$ cat config.mk
export PLATFORM = asap7
export DESIGN_NAME = eth_mac_tx_flat
export DESIGN_NICKNAME = d
export VERILOG_FILES = /design/src/rtl/eth_mac_tx_if.sv /design/src/rtl/eth_mac_tx.sv /design/src/flat_wrapper.sv
export SDC_FILE = /design/constraint.sdc
export NUM_CORES = 1
export LEC_CHECK = 0
export BUFFER_PORTS_ARGS = -buffer_cell BUFx4_ASAP7_75t_R
export CAP_MARGIN = 20
export CORE_MARGIN = 1.2
export CORE_UTILIZATION = 52
export CORNER = BC
export CTS_CLUSTER_SIZE = 16
export DETAILED_ROUTE_END_ITERATION = 10
export PLACE_DENSITY_LB_ADDON = 0.08
export REMOVE_ABC_BUFFERS = 1
export SLEW_MARGIN = 0
export SYNTH_ARGS = -nofsm -noshare
export SYNTH_HDL_FRONTEND = slang
export SYNTH_SLANG_ARGS = --single-unit
$ cat constraint.sdc
# times in ps, capacitances in fF
create_clock -name gmii_clk -period 440 [get_ports gmii_clk]
set_clock_uncertainty 15 [all_clocks]
set_input_delay 88 -clock gmii_clk [delete_from_list [all_inputs] [get_ports gmii_clk]]
set_output_delay 88 -clock gmii_clk [all_outputs]
set_load 2 [all_outputs]
$ cat src/rtl/eth_mac_tx_if.sv
// eth_mac_tx_if: byte-stream handshake carrying frame payload into the MAC.
//   s_valid : payload byte valid
//   s_data  : payload byte (MAC header + payload, no preamble/FCS)
//   s_last  : final payload byte of a frame
//   s_ready : byte consumed on an edge where s_valid & s_ready
// master = payload source, slave = eth_mac_tx.
interface eth_mac_tx_if;
    logic       s_valid;
    logic [7:0] s_data;
    logic       s_last;
    logic       s_ready;

    modport master (output s_valid, output s_data, output s_last, input s_ready);
    modport slave  (input s_valid, input s_data, input s_last, output s_ready);
endinterface

$ cat src/rtl/eth_mac_tx.sv
// eth_mac_tx: Ethernet transmit framer in front of a byte-wide RMII converter.
// Wraps a caller-supplied payload with preamble/SFD, zero padding up to
// MIN_FRAME bytes and a CRC-32 FCS, then holds an inter-frame gap.
//   gmii_clk    : sole clock, rising edge
//   sys_rst     : synchronous active-high reset
//   stream      : payload handshake (slave side)
//   gmii_txen   : high from preamble through last FCS byte
//   gmii_txdata : byte offered to the converter
//   gmii_txbusy : converter busy; a byte is accepted when txen & !busy
//   tx_active   : high from frame start to end of the gap
//   tx_done     : pulse on accept of the final FCS byte
//   tx_underrun : pulse when a payload byte is needed but not valid
module eth_mac_tx #(
    parameter int MIN_FRAME = 60,
    parameter int IFG_BYTES = 12
) (
    input  logic        gmii_clk,
    input  logic        sys_rst,
    eth_mac_tx_if.slave stream,
    output logic        gmii_txen,
    output logic [7:0]  gmii_txdata,
    input  logic        gmii_txbusy,
    output logic        tx_active,
    output logic        tx_done,
    output logic        tx_underrun
);

    localparam logic [2:0] ST_IDLE     = 3'd0;
    localparam logic [2:0] ST_PREAMBLE = 3'd1;
    localparam logic [2:0] ST_DATA     = 3'd2;
    localparam logic [2:0] ST_PAD      = 3'd3;
    localparam logic [2:0] ST_FCS      = 3'd4;
    localparam logic [2:0] ST_DRAIN    = 3'd5;
    localparam logic [2:0] ST_IFG      = 3'd6;

    localparam logic [10:0] MIN_LEN  = 11'(MIN_FRAME);
    localparam logic [15:0] IFG_LAST = 16'(IFG_BYTES * 4 - 1);

    logic [2:0]  state;
    logic [3:0]  byte_cnt;     // preamble position, later FCS byte index
    logic [10:0] pay_cnt;      // data + pad bytes loaded, saturating
    logic [31:0] crc;
    logic        last_seen;    // byte currently offered carried s_last
    logic [15:0] ifg_cnt;

    logic        accept;
    logic        need_payload;
    logic [10:0] pay_cnt_inc;
    logic [7:0]  fcs_byte;

    // Reflected CRC-32 (poly 0x04C11DB7), one byte, LSB first.
    function automatic logic [31:0] crc_next(input logic [31:0] c, input logic [7:0] d);
        logic [31:0] r;
        r = c ^ {24'h0, d};
        for (int unsigned i = 0; i < 8; i++) begin
            r = r[0] ? ((r >> 1) ^ 32'hEDB88320) : (r >> 1);
        end
        return r;
    endfunction

    always_comb begin
        accept       = gmii_txen & ~gmii_txbusy;
        // A payload byte is pulled only on the accept that frees the output
        // register, so s_data reaches gmii_txdata through a flop only.
        need_payload = accept & (((state == ST_PREAMBLE) && (byte_cnt == 4'd8)) ||
                                 ((state == ST_DATA) && !last_seen));
        stream.s_ready = need_payload | (state == ST_DRAIN);
        pay_cnt_inc  = (pay_cnt == 11'h7FF) ? pay_cnt : pay_cnt + 11'd1;
        case (byte_cnt[1:0])
            2'd0:    fcs_byte = ~crc[7:0];
            2'd1:    fcs_byte = ~crc[15:8];
            2'd2:    fcs_byte = ~crc[23:16];
            default: fcs_byte = ~crc[31:24];
        endcase
    end

    always_ff @(posedge gmii_clk) begin
        if (sys_rst) begin
            state       <= ST_IDLE;
            gmii_txen   <= 1'b0;
            gmii_txdata <= 8'h00;
            tx_active   <= 1'b0;
            tx_done     <= 1'b0;
            tx_underrun <= 1'b0;
            byte_cnt    <= '0;
            pay_cnt     <= '0;
            crc         <= '1;
            last_seen   <= 1'b0;
            ifg_cnt     <= '0;
        end else begin
            tx_done     <= 1'b0;
            tx_underrun <= 1'b0;
            if (need_payload) begin
                if (stream.s_valid) begin
                    gmii_txdata <= stream.s_data;
                    crc         <= crc_next(crc, stream.s_data);
                    pay_cnt     <= pay_cnt_inc;
                    last_seen   <= stream.s_last;
                    state       <= ST_DATA;
                end else begin
                    gmii_txen   <= 1'b0;
                    tx_underrun <= 1'b1;
                    state       <= ST_DRAIN;
                end
            end else begin
                case (state)
                    ST_IDLE: begin
                        if (stream.s_valid) begin
                            gmii_txen   <= 1'b1;
                            gmii_txdata <= 8'h55;
                            byte_cnt    <= 4'd1;
                            pay_cnt     <= '0;
                            crc         <= '1;
                            last_seen   <= 1'b0;
                            tx_active   <= 1'b1;
                            state       <= ST_PREAMBLE;
                        end
                    end
                    ST_PREAMBLE: begin
                        if (accept) begin
                            if (byte_cnt == 4'd7) begin
                                gmii_txdata <= 8'hD5;
                                byte_cnt    <= 4'd8;
                            end else begin
                                gmii_txdata <= 8'h55;
                                byte_cnt    <= byte_cnt + 4'd1;
                            end
                        end
                    end
                    // Only reached on accept once the s_last byte is out.
                    ST_DATA, ST_PAD: begin
                        if (accept) begin
                            if (pay_cnt < MIN_LEN) begin
                                gmii_txdata <= 8'h00;
                                crc         <= crc_next(crc, 8'h00);
                                pay_cnt     <= pay_cnt_inc;
                                state       <= ST_PAD;
                            end else begin
                                gmii_txdata <= ~crc[7:0];
                                byte_cnt    <= 4'd1;
                                state       <= ST_FCS;
                            end
                        end
                    end
                    ST_FCS: begin
                        if (accept) begin
                            if (byte_cnt == 4'd4) begin
                                gmii_txen <= 1'b0;
                                tx_done   <= 1'b1;
                                ifg_cnt   <= '0;
                                state     <= ST_IFG;
                            end else begin
                                gmii_txdata <= fcs_byte;
                                byte_cnt    <= byte_cnt + 4'd1;
                            end
                        end
                    end
                    ST_DRAIN: begin
                        if (stream.s_valid && stream.s_last) begin
                            ifg_cnt <= '0;
                            state   <= ST_IFG;
                        end
                    end
                    ST_IFG: begin
                        if (ifg_cnt == IFG_LAST) begin
                            tx_active <= 1'b0;
                            state     <= ST_IDLE;
                        end else begin
                            ifg_cnt <= ifg_cnt + 16'd1;
                        end
                    end
                    default: state <= ST_IDLE;
                endcase
            end
        end
    end

endmodule

$ cat src/flat_wrapper.sv
// flat-port wrapper written by rule: the top's interface ports become plain ports
module eth_mac_tx_flat 
#(
    parameter int MIN_FRAME = 60,
    parameter int IFG_BYTES = 12
)
  (gmii_clk, sys_rst, gmii_txen, gmii_txdata, gmii_txbusy, tx_active, tx_done, tx_underrun, stream_s_valid, stream_s_data, stream_s_last, stream_s_ready);
  eth_mac_tx_if stream_i ();
  input  logic gmii_clk;
  input  logic sys_rst;
  output logic gmii_txen;
  output logic [7:0] gmii_txdata;
  input  logic gmii_txbusy;
  output logic tx_active;
  output logic tx_done;
  output logic tx_underrun;
  input wire logic [$bits(stream_i.s_valid)-1:0] stream_s_valid;
  input wire logic [$bits(stream_i.s_data)-1:0] stream_s_data;
  input wire logic [$bits(stream_i.s_last)-1:0] stream_s_last;
  output wire logic [$bits(stream_i.s_ready)-1:0] stream_s_ready;
  assign stream_i.s_valid = stream_s_valid;
  assign stream_i.s_data = stream_s_data;
  assign stream_i.s_last = stream_s_last;
  assign stream_s_ready = stream_i.s_ready;
  eth_mac_tx #(.MIN_FRAME(MIN_FRAME), .IFG_BYTES(IFG_BYTES)) u_core (.gmii_clk(gmii_clk), .sys_rst(sys_rst), .stream(stream_i), .gmii_txen(gmii_txen), .gmii_txdata(gmii_txdata), .gmii_txbusy(gmii_txbusy), .tx_active(tx_active), .tx_done(tx_done), .tx_underrun(tx_underrun));
endmodule
* After elaboration in Yosys (flattened, before gate mapping) *
Cells that the tools add are included.

storage, ports and cells
  bits of input ports = 13
  bits in registers = 79
  word-level logic and storage cells = 180

cells by class
  eq/ne operators = 35
  order comparisons = 1
  mux-type cells = 77
  reduce and logical (&&, ||, !) cells = 25
  bitwise gates (word level) = 28
  add/subtract/negate cells = 3

operators with widths
  cell                                                   count
  two-way mux 32 bit                                     21
  NOT 13 -> 14 bit                                       16
  two-way mux 8 bit                                      9
  two-way mux 11 bit                                     6
  two-way mux 16 bit                                     4
  one-hot mux 32 bit (2 select lines)                    1
  one-hot mux 16 bit (3 select lines)                    1
  NOT 8 bit                                              4
  one-hot mux 8 bit (4 select lines)                     1
  bitwise XOR 32 x 8 -> 32 bit                           1
  two-way mux 4 bit                                      7
  two-way mux 3 bit                                      9
  one-hot mux 8 bit (3 select lines)                     1
  one-hot mux 11 bit (2 select lines)                    1
  != test 3 x 1 -> 1 bit (second input constant)         6
  one-hot mux 3 bit (6 select lines)                     1
  adder 16 x 1 -> 16 bit (second input constant)         1
  equality test 16 x 6 -> 1 bit (second input constant)  1
  one-hot mux 4 bit (4 select lines)                     1
  != test 2 bit (second input constant)                  7
  AND reduction 7 bit                                    2
  two-way mux 1 bit                                      12
  != test 2 x 1 -> 1 bit (second input constant)         6
  adder 11 x 1 -> 11 bit (second input constant)         1
  other kinds (31)                                       49

* Logic depth before layout (Yosys ltp) *
Gate-level depths: netlist of run 1.

  depth in word-level cells = 20
  depth in mapped cells = 9
  gate-level depth less buffers = 7

* Worst setup path before layout of run 1 *
Ideal clock, no wire load.

  path kind = input -> output
  from = in gmii_txbusy
  to = out stream_s_ready
  arrival = 207.1 ps
  path buffers = 2
  setup slack = 129.9 ps
  cell stages on the path = 6
  required time = 337.0 ps
  cells stage by stage = NOR2x1 -> AND2x2 -> OA21x2 -> BUFx2 -> BUFx2 -> AO21x1

on the way
  word-level cells in the longest chain between the ends = 4

RTL lines
  item                line                RTL
  start: declaration  flat_wrapper.sv:13  input logic gmii_txbusy;
  NOT 1 bit           eth_mac_tx.sv:62    accept = gmii_txen & ~gmii_txbusy;
  AND 1 bit           eth_mac_tx.sv:62
  AND 1 bit           eth_mac_tx.sv:65    need_payload = accept & (((state == ST_PREAMBLE) && (byte_cnt == 4'd8)) ||
  bitwise OR 1 bit    eth_mac_tx.sv:67    stream.s_ready = need_payload | (state == ST_DRAIN);
  end: declaration    flat_wrapper.sv:20  output wire logic [$bits(stream_i.s_ready)-1:0] stream_s_ready;

Every way passes these cells.

* Final worst setup path of run 1 *
  from = reg u_core.byte_cnt[0]
  to = out stream_s_ready

on the way
  word-level cells in the longest chain between the ends = 5

RTL lines
  item                      line               RTL
  start: declaration        eth_mac_tx.sv:40   logic [3:0] byte_cnt;
  start signal: assignment  eth_mac_tx.sv:126  byte_cnt <= byte_cnt + 4'd1;
  start signal: assignment  eth_mac_tx.sv:154  byte_cnt <= byte_cnt + 4'd1;
  equality test 4 bit       eth_mac_tx.sv:65
  logical AND 1 bit         eth_mac_tx.sv:65
  logical OR 1 bit          eth_mac_tx.sv:65
  AND 1 bit                 eth_mac_tx.sv:65
  bitwise OR 1 bit          eth_mac_tx.sv:67

Every way passes these cells.

==> results of run 1 <==
-- per-layer routing --
| metal | up-vias | share of wire, % | global-route usage [%] |
|---|---|---|---|
| M1 | 2323 | - | - |
| M2 | 3514 | 40 | 22.23 |
| M3 | 327 | 52 | 20.53 |
| M4 | 34 | 7.3 | 2.118 |
| M5 | 0 | 1.4 | 1.783 |
| M6 | 0 | 0 | 0 |
| M7 | - | 0 | 0 |
-- cell families (layout without fill, tap and decap cells) --
family	Yosys count	after routing	share of synthesized area (%)
AOI/OAI and AO/OA	179	179	23.47
xor gates and xnor gates	145	145	26.22
buffers and inverters	97	104	6.747
DFF	79	79	25.88
and+or+nand+nor	169	169	17.69
-- cell usage after synthesis, types with 2 or more instances --
cell,number,area (µm²)
AO32x1,7,0.8165
XNOR2x2,105,16.84
OR2x2,10,0.8748
INVx2,14,0.8165
DFFHQNx1,79,23.04
BUFx3,9,0.7873
OR5x1,6,0.6998
OA21x2,25,2.552
INVx1,43,1.881
XNOR2x1,6,1.050
NAND2x1,36,3.149
AND2x2,43,3.762
OA211x2,36,4.199
AND4x1,4,0.4082
OR4x1,11,1.123
OAI21x1,16,1.866
AOI221x1,2,0.4082
AOI22x1,3,0.4374
OR3x1,21,1.837
AO21x1,38,3.324
AO22x1,11,1.443
AND3x1,16,1.400
BUFx6f,3,0.4374
AOI211x1,3,0.5249
XOR2x2,34,5.453
AOI21x1,8,0.9331
AND5x1,4,0.4666
BUFx2,27,1.968
NOR2x1,12,1.050
AO221x1,28,4.082
-- layout make-up --
cell class,count,area [µm²],area share [%]
inverters,57,2.697,2.884
multi-input cells,493,59.98,64.13
flip-flops and latches,79,23.04,24.63
clock inverters,5,0.6707,0.7171
well taps,94,2.741,2.931
repair buffers,31,3.135,3.352
clock buffers,11,1.268,1.356
-- through the flow --
stage,utilization [%],instance area (µm²),hold slack (ps)
2_1_floorplan,-,85.72,23.79
3_3_place_gp,55.46,91.59,25.41
3_5_place_dp,55.46,91.59,25.81
4_1_cts,56.63,93.53,26.10
5_1_grt,56.63,93.53,28.27
6_report,56.63,93.53,25.81
-- registers in the layout, summed over array words and instances, names as in the netlist --
| name | flops |
|---|---|
| u_core.byte_cnt | 4 |
| u_core.crc | 32 |
| u_core.gmii_txdata | 8 |
| u_core.gmii_txen | 1 |
| u_core.ifg_cnt | 16 |
| u_core.last_seen | 1 |
| u_core.pay_cnt | 11 |
| u_core.state | 3 |
| u_core.tx_active | 1 |
| u_core.tx_done | 1 |
| u_core.tx_underrun | 1 |
-- cells in the final DEF, fill, tap and decap left out, types with 21 or more instances in the layout --
| master | Yosys | routed |
|---|---|---|
| AND2x2 | 43 | 43 |
| AO21x1 | 38 | 38 |
| AO221x1 | 28 | 28 |
| BUFx4 | 0 | 34 |
| DFFHQNx1 | 79 | 79 |
| INVx1 | 43 | 43 |
| NAND2x1 | 36 | 36 |
| OA211x2 | 36 | 36 |
| OA21x2 | 25 | 25 |
| OR3x1 | 21 | 21 |
| XNOR2x2 | 105 | 105 |
| XOR2x2 | 34 | 34 |
-- final timing paths --
check / start / end / slack, ps
max: u_core.byte_cnt[0] / stream_s_ready / 49
min: u_core.tx_active / u_core.tx_active / 26
max reg2reg: u_core.byte_cnt[0] / u_core.crc[31] / 67
min reg2reg: u_core.tx_active / u_core.tx_active / 26
-- worst register-to-register path, delay by kind of cell, from the launching register on --
| kind | cells | stage delay, ps |
|---|---|---|
| AOI/OAI and AO/OA | 4 | 173 |
| DFF | 1 | 66 |
| and+or+nand+nor | 2 | 61 |
| buffers and inverters | 2 | 52 |
==> results.py, run 1 <==
metrics = {
    "outcome": {
        "outcome": "completed",
    },
    "final_layout": {
        "drive_gt1_share_pct": 47.19,
        "fillers": 901,
        "final_cells": 770,
        "nNetsFinal": 684,
        "antenna_cells": 0,
        "syn2layout_area_growth_pct": 5.061,
    },
    "clock_tree": {
        "cts_htree_levels": 3,
        "cts_root_buf": "BUFx4",
        "cts_tree": "built",
        "cts_resized": 0,
        "clk_pin_slew_ps": 20,
        "cts_setup_buffers": 0,
        "clock_latency_ps": 50,
        "clock_path_buffers": 2,
        "numClockSinks": 79,
        "hold_buffers": 0,
        "cts_buffers": 9,
    },
    "detailed_routing": {
        "dr_wl_m3_mm": 1.008,
        "wl_m4_um": 142,
        "vias_per_cell": 8.049,
        "ant_nets": 0,
        "wl_mm": 1.954,
        "routedWlPerCell_um": 2.538,
        "routedLengthm2_um": 775,
        "drc_errors": 0,
        "dr_total_vias": 6198,
        "drt_iter0_markers": 217,
        "dr.pass1.iters": 4,
    },
    "floorplan": {
        "coreArea_um2": 165.1,
        "dieArea_um2": 239.8,
        "die_h_um": 15.48,
        "start_util_pct": 53.91,
        "pin_count": 26,
        "die_x_um": 15.48,
        "num_rows": 47,
    },
    "placed_design": {
        "dp_cells": 754,
        "dp_hpwl_mm": 1.414,
        "gp_congestion": 0.5684,
        "place_ws_ps": 62.39,
        "portBuffers": 25,
    },
    "logic_synthesis": {
        "synth.avg_cell_area_um2": 0.1331,
        "yosysWarnings": 1,
        "synthFlopType": "DFFHQNx1",
        "synth_cell_types": 39,
        "async_flop_share_pct": 0,
        "synth-seq-area-share_pct": 25.88,
        "ys_seq_elements": 79,
        "synth_cells": 669,
        "syn-cell-area_um2": 89.03,
    },
    "sta": {
        "slew_viol_final": 0,
        "fmax_ghz": 2.557,
        "finalWorstSetupSlack_ps": 48.87,
        "maxSlewHeadroom_pct": 58.37,
        "finalSetupViolations": 0,
        "worst_slew_pin_slew_ps": 133.2,
        "rsz0062_at_grt": "no",
        "period_share_pct": 88.89,
        "hold_violations": 0,
        "fin_crit_ps": 391.1,
        "tns_ps": 0,
    },
    "global_routing": {
        "grt_pass1_wl_mm": 2.943,
        "grt_pass1_vias": 5382,
        "grt_start_max_net_pins": 43,
        "grtUsageTotal_pct": 9.687,
        "grt-ovfl-total": 0,
    },
    "hold_path": {
        "min_path_cells": 1,
        "hp-class": "flip-flop to flip-flop",
    },
    "worst_setup_path": {
        "slowest_stage": "DFFHQNx1",
        "rr_worst_depth": 8,
        "path_buf_inv": 2,
        "startpoint_type": "flip-flop",
        "worstPathArrival_ps": 288,
        "crit_path_end_kind": "primary output",
        "path_class": "flip-flop to primary output",
        "crit_chain": "AND2x2, AND5x1, OA21x2, BUFx3, AO21x1, BUFx4",
        "crit_required_ps": 337,
        "critPathMaxStageDelay_ps": 66,
        "path_depth": 6,
        "critPathMaxFanout": 42,
        "path_delay_family": "flip-flops",
    },
    "job": {
        "cap_violations": 0,
    },
}
Power of run 1 is not shown: default switching activity piles up to over one toggle a cycle in this logic, so the estimate is an artifact.
==> inputs of run 2 (changes only) <==
- clock period: 440 -> 390 ps (I/O delays scaled with it)
==> run 2 against run 1 <==
  * Final cell count grew 0.65%
  * Die area unchanged
  * Utilization up 0.53 points
  * Final area up 0.94%
  * Critical path depth did not move
  * Routed wire length about the same
  * First-iteration DRC count decreased by 7.4%
  * Register-to-register slack improved by 9 ps
  * Worst setup slack got worse by 18 ps
  * Critical path type unchanged
  * Highest routed layer unchanged
==> results.py, run 2 (synthesis results as in run 1) <==
metrics = {
    "detailed_routing": {
        "routedWlPerCell_um": 2.523,
        "wl_mm": 1.955,
        "dr.pass1.iters": 4,
        "dr_total_vias": 6210,
        "ant_nets": 0,
        "drc_errors": 0,
        "drt_iter0_markers": 201,
        "vias_per_cell": 8.013,
    },
    "global_routing": {
        "use_m3_pct": 21.04,
        "grt_busiest_layer": "M2",
        "grtUsageTotal_pct": 9.805,
        "grtUsagem2_pct": 22.13,
        "grt.m4_usage_pct": 2.247,
        "grt_pass1_wl_mm": 2.990,
        "grt_start_max_net_pins": 48,
        "grt_pass1_vias": 5512,
        "grt-ovfl-total": 0,
    },
    "final_layout": {
        "largest-register": "u_core.crc",
        "largest_reg_flops": 32,
        "multiInputGateArea_um2": 59.98,
        "drive_gt1_share_pct": 47.58,
        "antenna_cells": 0,
        "final_cell_mix": "XNOR2x2, DFFHQNx1, INVx1, AND2x2, AO21x1",
        "nNetsFinal": 689,
        "final_common_cell": "XNOR2x2",
        "top_regs": "u_core.crc x32, u_core.ifg_cnt x16, u_core.pay_cnt x11",
        "fin_area_um2": 94.41,
        "syn2layout_area_growth_pct": 6.044,
        "fillers": 854,
        "seqCellArea_um2": 23.04,
    },
    "sta": {
        "worst_slew_pin_slew_ps": 99.26,
        "slew_viol_final": 0,
        "fin_crit_ps": 359.0,
        "rsz0062_at_grt": "no",
        "finalSetupViolations": 0,
        "maxSlewHeadroom_pct": 68.98,
        "finalWorstSetupSlack_ps": 30.99,
        "tns_ps": 0,
        "period_share_pct": 92.05,
        "fmax_ghz": 2.785,
        "hold_violations": 0,
    },
    "placed_design": {
        "dp_hpwl_mm": 1.409,
        "portBuffers": 25,
        "place_ws_ps": 67.61,
        "gp_congestion": 0.5574,
        "postPlaceCellArea_um2": 92.09,
    },
    "clock_tree": {
        "cts_setup_buffers": 0,
        "hold_buffers": 0,
        "cts_htree_levels": 3,
        "cts_root_buf": "BUFx4",
        "clock_latency_ps": 50,
        "clock_path_buffers": 2,
        "cts_resized": 0,
        "numClockSinks": 79,
        "cts_tree": "built",
        "clk_pin_slew_ps": 19,
        "cts_buffers": 9,
    },
    "hold_path": {
        "hp-class": "flip-flop to flip-flop",
    },
    "worst_setup_path": {
        "crit_chain": "INVx1, AND5x1, OA21x2, BUFx3, AO21x1, BUFx4",
        "critPathMaxStageDelay_ps": 54,
        "crit_path_end_kind": "primary output",
        "critPathMaxFanout": 42,
        "path_class": "flip-flop to primary output",
        "worstPathArrival_ps": 266,
        "startpoint_type": "flip-flop",
        "slowest_stage": "DFFHQNx1",
        "path_buf_inv": 3,
        "path_delay_family": "buffers and inverters",
        "crit_required_ps": 297,
    },
    "floorplan": {
        "die_h_um": 15.48,
        "start_util_pct": 53.91,
        "pin_count": 26,
        "coreArea_um2": 165.1,
        "die_x_um": 15.48,
        "dieArea_um2": 239.8,
        "num_rows": 47,
    },
    "job": {
        "cap_violations": 0,
    },
    "outcome": {
        "outcome": "completed",
    },
}
-- run 2: cell count changes in the layout (fill, tap and decap cells not counted) --
cell	delta
BUFx12	+3
BUFx2	+1
BUFx3	+4
BUFx4f	-1
BUFx6f	+1
INVx3	-1
INVx5	-2
-- run 2: worst register-to-register path, stage delays in order (launching register included) --
cell and delay, ps:
DFFHQNx1 54, INVx1 26, AND5x1 40, OAI21x1 29, AO221x2 49, BUFx3 30, AO221x1 32, OA211x2 27
INVx2 6
-- run 2: worst paths after layout --
kind                                             from                    end  slack, ps  cells after the start
worst max-delay path                  u_core.state[0]         stream_s_ready         31                      6
worst min-delay path            u_core.gmii_txdata[3]  u_core.gmii_txdata[3]         26                      1
worst max register to register        u_core.state[0]         u_core.crc[31]         75                      8
worst min register to register  u_core.gmii_txdata[3]  u_core.gmii_txdata[3]         26                      1
-- run 2: per-stage QoR --
step                instances  utilization, %  hold WS, ps
detailed placement        759           55.76        25.19
global placement          759           55.76        25.42
CTS                       775           57.16        25.93
global route              775           57.16        26.94
finish                    775           57.16        25.56
floorplan                 629               -        23.79
-- run 2: cell type report --
type / instances / area share [%]
clock buffer: 14 / 2.039
clock inverter: 2 / 0.4170
inverter: 57 / 2.857
multi-input combinational: 493 / 63.54
sequential: 79 / 24.40
tap: 94 / 2.903
timing repair buffer: 36 / 3.846
-- run 2: per-layer routing --
layer  wire, µm  vias up
M7            0        -
M6            0        0
M5           43        0
M4          164       45
M3          997      397
M2          748     3437
M1            -     2331
Power of run 2 is left out for the same reason.
==> inputs of run 3 (changes only) <==
- clock period: 390 -> 343 ps (I/O delays scaled with it)
==> run 3 against run 2 <==
  * Critical path depth unchanged
  * Critical path type unchanged
  * Final cell count up 1.2%
  * Global-route usage is 0.33 points higher
  * Hold slack better by 0.42 ps
  * Worst setup slack worse by 23 ps
  * Routed wire length up 4.0%
  * Final area up 0.29%
  * Largest cell class unchanged
  * Count of clock-buffer cells in the layout shrank 2
==> results.py, run 3 (synthesis results as in run 1) <==
metrics = {
    "outcome": {
        "outcome": "completed",
    },
    "floorplan": {
        "num_rows": 47,
        "dieArea_um2": 239.8,
        "start_util_pct": 53.91,
        "coreArea_um2": 165.1,
        "die_x_um": 15.48,
        "pin_count": 26,
        "die_h_um": 15.48,
    },
    "clock_tree": {
        "numClockSinks": 79,
        "cts_htree_levels": 3,
        "clock_path_buffers": 2,
        "cts_buffers": 9,
        "cts_tree": "built",
        "cts_root_buf": "BUFx4",
        "clk_pin_slew_ps": 20,
        "hold_buffers": 0,
        "clock_latency_ps": 50,
    },
    "sta": {
        "hold_violations": 0,
        "fmax_ghz": 2.989,
        "finalWorstSetupSlack_ps": 8.485,
        "finalSetupViolations": 0,
        "slew_viol_final": 0,
        "tns_ps": 0,
        "period_share_pct": 97.53,
        "worst_slew_pin_slew_ps": 75.43,
        "hold_ws_ps": 25.98,
        "rsz0062_at_grt": "no",
        "fin_crit_ps": 334.5,
        "maxSlewHeadroom_pct": 76.43,
    },
    "worst_setup_path": {
        "crit_required_ps": 259,
        "crit_chain": "INVx1, AND5x1, OA21x2, BUFx6f, AO21x1, BUFx4",
        "startpoint_type": "flip-flop",
        "crit_path_end_kind": "primary output",
        "path_delay_family": "buffers and inverters",
        "critPathMaxStageDelay_ps": 47,
        "path_class": "flip-flop to primary output",
        "worstPathArrival_ps": 251,
        "slowest_stage": "DFFHQNx1",
        "critPathMaxFanout": 42,
        "path_buf_inv": 3,
    },
    "job": {
        "cap_violations": 0,
    },
    "detailed_routing": {
        "dr_total_vias": 6335,
        "ant_nets": 0,
        "routedWlPerCell_um": 2.594,
        "vias_per_cell": 8.080,
        "dr.pass1.iters": 5,
        "drt_iter0_markers": 173,
        "wl_mm": 2.034,
        "drc_errors": 0,
    },
    "global_routing": {
        "grt_start_max_net_pins": 43,
        "grt_pass1_wl_mm": 3.076,
        "grt-ovfl-total": 0,
        "grtUsageTotal_pct": 10.14,
        "grt_pass1_vias": 5556,
    },
    "placed_design": {
        "dp_hpwl_mm": 1.451,
        "gp_congestion": 0.5571,
        "portBuffers": 25,
        "place_ws_ps": 38.48,
    },
    "final_layout": {
        "final_cell_mix": "XNOR2x2, DFFHQNx1, AND2x2",
        "largest_reg_flops": 32,
        "fin_util_pct": 57.33,
        "drive_gt1_share_pct": 48.55,
        "largest-register": "u_core.crc",
        "top_regs": "u_core.crc x32, u_core.ifg_cnt x16, u_core.pay_cnt x11",
        "syn2layout_area_growth_pct": 6.355,
        "antenna_cells": 0,
        "final_common_cell": "XNOR2x2",
        "nNetsFinal": 698,
        "fillers": 846,
    },
    "hold_path": {
        "hp-class": "input pin to flip-flop",
    },
}
[run 3: cell type report]
type	instances	area, µm²	share of cell area, %
Sequential cell	79	23.05	24.35
Clock buffer	12	1.458	1.540
Multi-Input combinational cell	493	59.98	63.35
Tap cell	94	2.741	2.895
Inverter	57	2.712	2.864
Timing Repair Buffer	45	4.418	4.666
Clock inverter	4	0.3208	0.3388
[run 3: worst paths after layout]
| path | start | to | slack, ps | cells past startpoint |
|---|---|---|---|---|
| setup / recovery | u_core.byte_cnt[3] | stream_s_ready | 8 | 6 |
| hold / removal | sys_rst | u_core.byte_cnt[1] | 26 | 2 |
| setup reg to reg | u_core.pay_cnt[9] | u_core.crc[1] | 49 | 8 |
| hold reg to reg | u_core.tx_active | u_core.tx_active | 26 | 1 |
[run 3: stage by stage]
stage | instances | cell area [µm²]
floorplan | 629 | 85.72
global placement | 766 | 92.70
detailed placement | 766 | 92.70
CTS | 782 | 94.48
global route | 784 | 94.68
finish | 784 | 94.68
[run 3: worst reg2reg max path, stage by stage, from the launching register on]
cell	delay, ps
DFFHQNx1	55
AND5x2	36
AND4x2	33
AOI21x1	15
AO221x2	41
BUFx6f	27
AO221x1	34
OA211x2	26
INVx2	5
[run 3: per-layer routing]
| layer | up-vias | wire length, µm | GRT usage [%] |
|---|---|---|---|
| M6 | 0 | 0 | 0 |
| M7 | - | 0 | 0 |
| M1 | 2347 | - | - |
| M2 | 3553 | 775 | 23.74 |
| M4 | 36 | 182 | 1.681 |
| M3 | 399 | 1046 | 21.50 |
| M5 | 0 | 30 | 1.817 |
[run 3: repair_timing]
item	CTS	global route
setup endpoints to repair	0	1
setup buffers	0	2
resized for setup	0	2
Power of run 3 is left out for the same reason.
